`config.mk`:
```
export PLATFORM = ihp-sg13g2
export DESIGN_NAME = switch_input_conditioner
export DESIGN_NICKNAME = d
export VERILOG_FILES = /design/src/rtl/switch_input_conditioner_pkg.sv /design/src/rtl/switch_input_conditioner_debounce_bit.sv /design/src/rtl/switch_input_conditioner.sv
export SDC_FILE = /design/constraint.sdc
export NUM_CORES = 1
export LEC_CHECK = 0
export BUFFER_PORTS_ARGS = -buffer_cell sg13g2_buf_4
export CAP_MARGIN = 15
export CORE_MARGIN = 30
export CORE_UTILIZATION = 54
export DETAILED_ROUTE_END_ITERATION = 10
export PLACE_DENSITY = 0.78
export SYNTH_ARGS = -nofsm -noshare
export SYNTH_HDL_FRONTEND = slang
export SYNTH_SLANG_ARGS = --single-unit
export TNS_END_PERCENT = 100
```
`constraint.sdc`:
```
create_clock -name clock -period 1.6 [get_ports clock]
set_clock_uncertainty 0.2 [all_clocks]
set_input_delay 0.24 -clock clock [delete_from_list [all_inputs] [get_ports clock]]
set_output_delay 0.24 -clock clock [all_outputs]
set_load 0.005 [all_outputs]
```
`src/rtl/switch_input_conditioner_pkg.sv`:
```
// Shared constants for the slide-switch conditioner: clock rate, default
// debounce interval and the byte slices that feed the num1/num2 operands.
package switch_input_conditioner_pkg;

   localparam int CLK_HZ              = 10_000_000;
   localparam int DEBOUNCE_MS         = 10;
   localparam int DEBOUNCE_CYCLES_DEF = CLK_HZ / 1000 * DEBOUNCE_MS;

   localparam int NUM1_MSB = 7;
   localparam int NUM1_LSB = 0;
   localparam int NUM2_MSB = 15;
   localparam int NUM2_LSB = 8;

endpackage

```
`src/rtl/switch_input_conditioner_debounce_bit.sv`:
```
// One switch bit: two-flop synchroniser, persistence counter and stable flop.
// update is high during the cycle whose closing edge loads the new stable level.
module debounce_bit
   import switch_input_conditioner_pkg::*;
#(
   parameter int DEBOUNCE_CYCLES = DEBOUNCE_CYCLES_DEF,
   parameter int CNT_W           = 17
) (
   input  logic clock,
   input  logic reset,
   input  logic sw_raw,
   output logic stable,
   output logic update
);

   localparam logic [CNT_W-1:0] CNT_LAST = CNT_W'(DEBOUNCE_CYCLES - 1);

   logic             s1;
   logic             s2;
   logic [CNT_W-1:0] cnt;
   logic             differs;

   assign differs = (s2 != stable);
   assign update  = differs && (cnt == CNT_LAST);

   always_ff @(posedge clock) begin
      if (reset) begin
         s1     <= 1'b0;
         s2     <= 1'b0;
         cnt    <= '0;
         stable <= 1'b0;
      end else begin
         s1 <= sw_raw;
         s2 <= s1;
         // Any return to the stable level discards the partial count.
         if (!differs) begin
            cnt <= '0;
         end else if (cnt == CNT_LAST) begin
            cnt    <= '0;
            stable <= s2;
         end else begin
            cnt <= cnt + 1'b1;
         end
      end
   end

endmodule

```
`src/rtl/switch_input_conditioner.sv`:
```
// Conditions the board slide switches into debounced operands num1/num2 and
// reports updates through a one-cycle pulse and a sticky, clearable mask.
module switch_input_conditioner
   import switch_input_conditioner_pkg::*;
#(
   parameter int N_SW            = 16,
   parameter int DEBOUNCE_CYCLES = DEBOUNCE_CYCLES_DEF,
   parameter int CNT_W           = 17
) (
   input  logic            clock,
   input  logic            reset,
   input  logic [N_SW-1:0] sw_raw,
   input  logic            clear_pending,
   output logic [N_SW-1:0] sw_stable,
   output logic [31:0]     num1,
   output logic [31:0]     num2,
   output logic            sw_changed,
   output logic [N_SW-1:0] changed_mask,
   output logic            change_pending
);

   logic [N_SW-1:0] update;

   for (genvar i = 0; i < N_SW; i++) begin : g_bit
      debounce_bit #(
         .DEBOUNCE_CYCLES (DEBOUNCE_CYCLES),
         .CNT_W           (CNT_W)
      ) u_debounce_bit (
         .clock  (clock),
         .reset  (reset),
         .sw_raw (sw_raw[i]),
         .stable (sw_stable[i]),
         .update (update[i])
      );
   end

   always_ff @(posedge clock) begin
      if (reset) begin
         sw_changed   <= 1'b0;
         changed_mask <= '0;
      end else begin
         sw_changed   <= |update;
         // A bit updating on the clearing edge stays recorded.
         changed_mask <= (clear_pending ? '0 : changed_mask) | update;
      end
   end

   assign num1           = {24'b0, sw_stable[NUM1_MSB:NUM1_LSB]};
   assign num2           = {24'b0, sw_stable[NUM2_MSB:NUM2_LSB]};
   assign change_pending = |changed_mask;

endmodule

```
# Yosys cells after proc, flatten, opt, wreduce, memory -nomap -nowiden
# Cells that the tools add are included.
# Widths: inputs -> output; s select.
dict set report word_totals {
  register_bits 337
  latch_bits 0
  ramBits 0
  mem_bits_ro 0
  inputBits 19
  wordCells 182
  memories 0
}
dict set report op_classes {
  n_addsub 16
  multipliers 0
  div_mod_pow 0
  magnitude_cmp 0
  n_eq_ne 32
  n_shift 0
  n_mux 1
  bitwise_logic 17
  reduce_logical 50
}
# operator n
set ops {}
lappend ops {{$add 17x1->17 const B} 16}
lappend ops {{$eq 17x17->1 const B} 16}
lappend ops {{$reduce_or 3->1} 16}
lappend ops {{$reduce_and 2->1} 16}
lappend ops {{$reduce_or 16->1} 2}
lappend ops {{$logic_and 1x1->1} 16}
lappend ops {{$mux 16} 1}
lappend ops {{$ne 1x1->1} 16}
lappend ops {{$not 1->1} 16}
lappend ops {{$or 16x16->16} 1}

# Depth between registers and ports, before layout
dict set report logic_depth {
  ltp_word 3
  depth_mapped 9
  mapped_depth_nobuf 6
}

# By module
# Synthesis repeated with hierarchy kept, for this count alone.
dict set report hier_totals {
  cells_unflattened 1779
  hier_area_um2 31688.5
}
# module instances cells_per_inst area_per_inst_um2 seq_area_each_um2
set by_module_without_submodules {}
lappend by_module_without_submodules {{debounce_bit (g_bit[0].u_debounce_bit ...)} 15 103 1870.6 979.8}
lappend by_module_without_submodules {{debounce_bit (g_bit[9].u_debounce_bit)} 1 104 1870.6 979.8}
lappend by_module_without_submodules {switch_input_conditioner 1 130 1758.2 832.8}

# Least setup slack after synthesis
# Ideal clock, no wire load.
dict set report synth_path {
  path_type {reg-to-reg}
  from {register g_bit[1].u_debounce_bit.cnt[0]}
  to {register g_bit[1].u_debounce_bit.cnt[16]}
  arrival_time_ps 1204
  required_ps 1279
  setup_slack_ps 75
  path_stages_with_launch 9
  n_path_buf 2
  period_less_slack_ps 1525
  path_cell_list {dfrbpq_1 -> and4_1 -> buf_2 -> nand4_1 -> buf_4 -> nor4_1 -> nand3_1 -> xor2_1 -> nor2_1}
}
dict set report synth_via {
  elab_chain_len 2
  elab_cells_between_ends 3
  classes_between {add/sub (1); eq/ne (1); reduce/logical (1)}
}
# item line
set synth_rtl {}
lappend synth_rtl {{start: declaration} switch_input_conditioner_debounce_bit.sv:20} ;# logic [CNT_W-1:0] cnt;
lappend synth_rtl {{start signal: assignment} switch_input_conditioner_debounce_bit.sv:42} ;# cnt <= cnt + 1'b1;
lappend synth_rtl {{parallel branches: the longest is 2 deep, another holds $add 17x1->17} --}
# Several ways; the timed one is not identified.
# A chain may end at the register's enable or synchronous reset.

# Worst setup path in the final report
dict set report layout_path {
  from {register g_bit[11].u_debounce_bit.cnt[0]}
  to {register g_bit[11].u_debounce_bit.cnt[9]}
}
dict set report layout_via {
  elab_chain_len 2
  elab_cells_between_ends 3
  classes_between {add/sub (1); eq/ne (1); reduce/logical (1)}
}
# item line
set layout_rtl {}
lappend layout_rtl {{start: declaration} switch_input_conditioner_debounce_bit.sv:20}
lappend layout_rtl {{start signal: assignment} switch_input_conditioner_debounce_bit.sv:42}
lappend layout_rtl {{parallel branches: the longest is 2 deep, another holds $add 17x1->17} --}
# Several ways; the timed one is not identified.

==> results.sh <==
export IMPL_first_global_vias=11170
export IMPL_finalNetCount=2150
export IMPL_wl_metal4_um=757
export IMPL_first_iter_violations=466
export IMPL_min_period_ps=1508
export IMPL_cts_root_buf="buf_8"
export IMPL_dr_pass1_iters=4
export IMPL_status="completed"
export IMPL_synth_area_um2=29260
export IMPL_cts_buffers=52
export IMPL_min_delay_path_class="in2reg"
export IMPL_antenna_cells=0
export IMPL_cap_violations=0
export IMPL_dr_total_vias=10840
export IMPL_vdd_drop_max_uv=11670
export IMPL_yosysSeqAreaShare_pct=56.42
export IMPL_r2r_end="g_bit[11].u_debounce_bit.cnt[9]"
export IMPL_p_leak_nw=1325
export IMPL_design_die_area_um2=85720
export IMPL_n_fill_cell=2529
export IMPL_r2r_start="g_bit[11].u_debounce_bit.cnt[0]"
export IMPL_final_hold_viol_count=0
export IMPL_rsz0062_at_grt="true"
export IMPL_postSynthAreaPerCell_um2=17.63
export IMPL_drv_fanout=0
export IMPL_timing_final_ws_setup_ps=91.65
export IMPL_critPathLaunchType="flip-flop"
export IMPL_clk_latency_ps=320
export IMPL_coreArea_um2=53570
export IMPL_dp_slack_ps=18.19
export IMPL_yosysWarnings=1
export IMPL_min_path_cells=3
export IMPL_design_area_um2=35550
export IMPL_worstRegToRegCells=7
export IMPL_grt_ovfl_total=0
export IMPL_grt_pass1_wl_mm=69.23
export IMPL_grt_start_max_net_pins=9
export IMPL_wl_metal3_mm=16.18
export IMPL_cts_tree="done"
export IMPL_min_to="g_bit[12].u_debounce_bit.stable"
export IMPL_drtAntennaViolNets=0
export IMPL_layout_drive_gt1_share_pct=7.959
export IMPL_routed_top_layer="Metal4"
export IMPL_clk_path_buf_depth=3
export IMPL_hold_path_startpoint="reset"
export IMPL_setup_viol=0
export IMPL_syn_inst=1660
export IMPL_well_tap_count=0
export IMPL_final_util_pct=66.36
export IMPL_endpoint_kind="flip-flop"
export IMPL_synth_cell_types=29
export IMPL_metal2_length_mm=26.30
export IMPL_tns_ps=0
export IMPL_cts_sinks=337
export IMPL_ys_ff_latch=337
export IMPL_drt_total_wl_mm=43.24
export IMPL_report_final_slew_viol_count=0
export IMPL_power_density_nw_per_um2=535.0
export IMPL_die_w_um=292.8
export IMPL_avgViaCountPerCell=5.073
export IMPL_critPathRequiredTime_ps=1590
export IMPL_dp_hpwl_mm=33.23
export IMPL_critPathMaxFanout=8
export IMPL_synthToLayoutAreaGrowth_pct=21.49
export IMPL_gp_congestion=0.4855
export IMPL_cp_arrival_ps=1500
export IMPL_slew_headroom_pct=88.40
export IMPL_start_util_pct=54.62
export IMPL_path_class="reg2reg"
export IMPL_worst_pin_slew_ps=290.7
export IMPL_most_common_layout_cells="dfrbpq_1 (337), tiehi (337), nor2_1 (310), xor2_1 (148), nand2_1 (132)"
export IMPL_routedWlPerCell_um=20.24
export IMPL_timing_final_crit_share_pct=94.27
export IMPL_ff2ff_setup_slack_ps=90
export IMPL_fmax_ghz=0.6630
export IMPL_drc_errors=0
export IMPL_clkTransAtPathRegs_ps=30
export IMPL_portBuffers=68
export IMPL_htree_levels=3
export IMPL_rows=61
export IMPL_antenna_found_initial=0
export IMPL_track_usage_pct=6.547
export IMPL_die_h_um=292.8
export IMPL_placed_area_um2=32590
export IMPL_io_pins=117
-- per-layer routing --
layer	vias to the layer above	GRT usage [%]
Metal1	6123	-
Metal2	4578	17.72
Metal3	135	9.334
Metal4	0	0.009978
Metal5	-	0
-- worst max-delay path, cell delays in order (launching register included) --
cell and delay (ps):
dfrbpq_1 220, and4_1 170, buf_1 90, and2_1 130, and4_1 190, or2_1 200
buf_8 130, nor2_1 40
-- through the flow --
step | std cells | hold slack (ps) | power, mW
2_1_floorplan | 2043 | 46.36 | 11.77
3_3_place_gp | 2043 | 47.83 | 11.82
3_5_place_dp | 2043 | 50.51 | 11.82
4_1_cts | 2118 | 5.810 | 19.09
5_1_grt | 2136 | 18.11 | 19.44
6_report | 2136 | 22.74 | 19.02
-- synthesized netlist by cell type --
cell type,n,area (um^2)
nand3_1,66,598.8
and3_1,7,88.91
nor4_2,2,43.55
nand2_1,133,965.3
or4_1,1,14.52
xor2_1,148,2148
dfrbpq_1,337,16510
inv_1,46,250.4
and2_1,38,344.7
nor2_1,312,2264
nor4_1,46,500.8
buf_4,2,29.03
tiehi,1,7.258
and4_1,26,377.4
buf_2,22,199.6
nand2b_1,26,235.9
nor2b_1,46,417.3
nand4_1,54,587.9
mux2_1,7,127.0
o21ai_1,2,18.14
xnor2_1,124,1800
nor3_2,2,32.66
or2_1,27,244.9
tielo,1,7.258
nor2_2,4,43.55
nor3_1,24,217.7
or3_1,1,12.70
a21oi_1,26,235.9
buf_1,129,936.2
-- worst max path at each step --
| stage | startpoint | endpoint | depth (start not counted) |
|---|---|---|---|
| 2_1_floorplan | g_bit[1].u_debounce_bit.cnt[0] | g_bit[1].u_debounce_bit.cnt[16] | 8 |
| 3_3_place_gp | g_bit[6].u_debounce_bit.cnt[14] | sw_changed | 7 |
| 3_5_place_dp | g_bit[4].u_debounce_bit.cnt[0] | g_bit[4].u_debounce_bit.cnt[10] | 6 |
| 4_1_cts | g_bit[4].u_debounce_bit.cnt[0] | g_bit[4].u_debounce_bit.cnt[10] | 6 |
| 5_1_grt | g_bit[8].u_debounce_bit.cnt[0] | g_bit[8].u_debounce_bit.cnt[16] | 6 |
| 6_report | g_bit[11].u_debounce_bit.cnt[0] | g_bit[11].u_debounce_bit.cnt[9] | 7 |
-- area by class of cell --
class | count | area [um^2] | share of cell area (%)
Clock buffer | 58 | 2435 | 6.850
Sequential cell | 337 | 16510 | 46.44
Timing Repair Buffer | 187 | 2125 | 5.977
Tie cell | 385 | 2794 | 7.860
Clock inverter | 1 | 5.443 | 0.01531
Multi-Input combinational cell | 1122 | 11430 | 32.15
Inverter | 46 | 250.4 | 0.7044
-- power breakdown --
| group | total (mW) | switching [mW] | internal [mW] |
|---|---|---|---|
| logic | 0.292 | 0.193 | 0.0987 |
| clock network | 7.25 | 2.41 | 4.84 |
| registers | 11.5 | 0.0179 | 11.5 |
-- logic make-up (layout without fill, tap and decap cells) --
group	Yosys count	in the layout	share of synthesized area [%]
AND/OR/NAND/NOR	815	815	23.89
other	2	385	0.04961
flip-flops	337	337	56.42
AO/OA/AOI/OAI	28	28	0.8682
buffers and inverters	199	292	4.837
multiplexers	7	7	0.4341
XOR/XNOR	272	272	13.49
-- repair_timing --
action,in CTS,in global routing
endpoints found under the hold margin,16,0
resized for setup,0,18
setup buffers,0,18
endpoints found under the setup margin,0,68
hold buffers,16,0
-- sequential cells by signal, indices dropped and copies added (netlist names) --
name and cells:
g_bit.u_debounce_bit.cnt 272, changed_mask 16, g_bit.u_debounce_bit.s1 16, g_bit.u_debounce_bit.s2 16
g_bit.u_debounce_bit.stable 16, sw_changed 1
No activity file was read; power rests on OpenSTA's default activity.
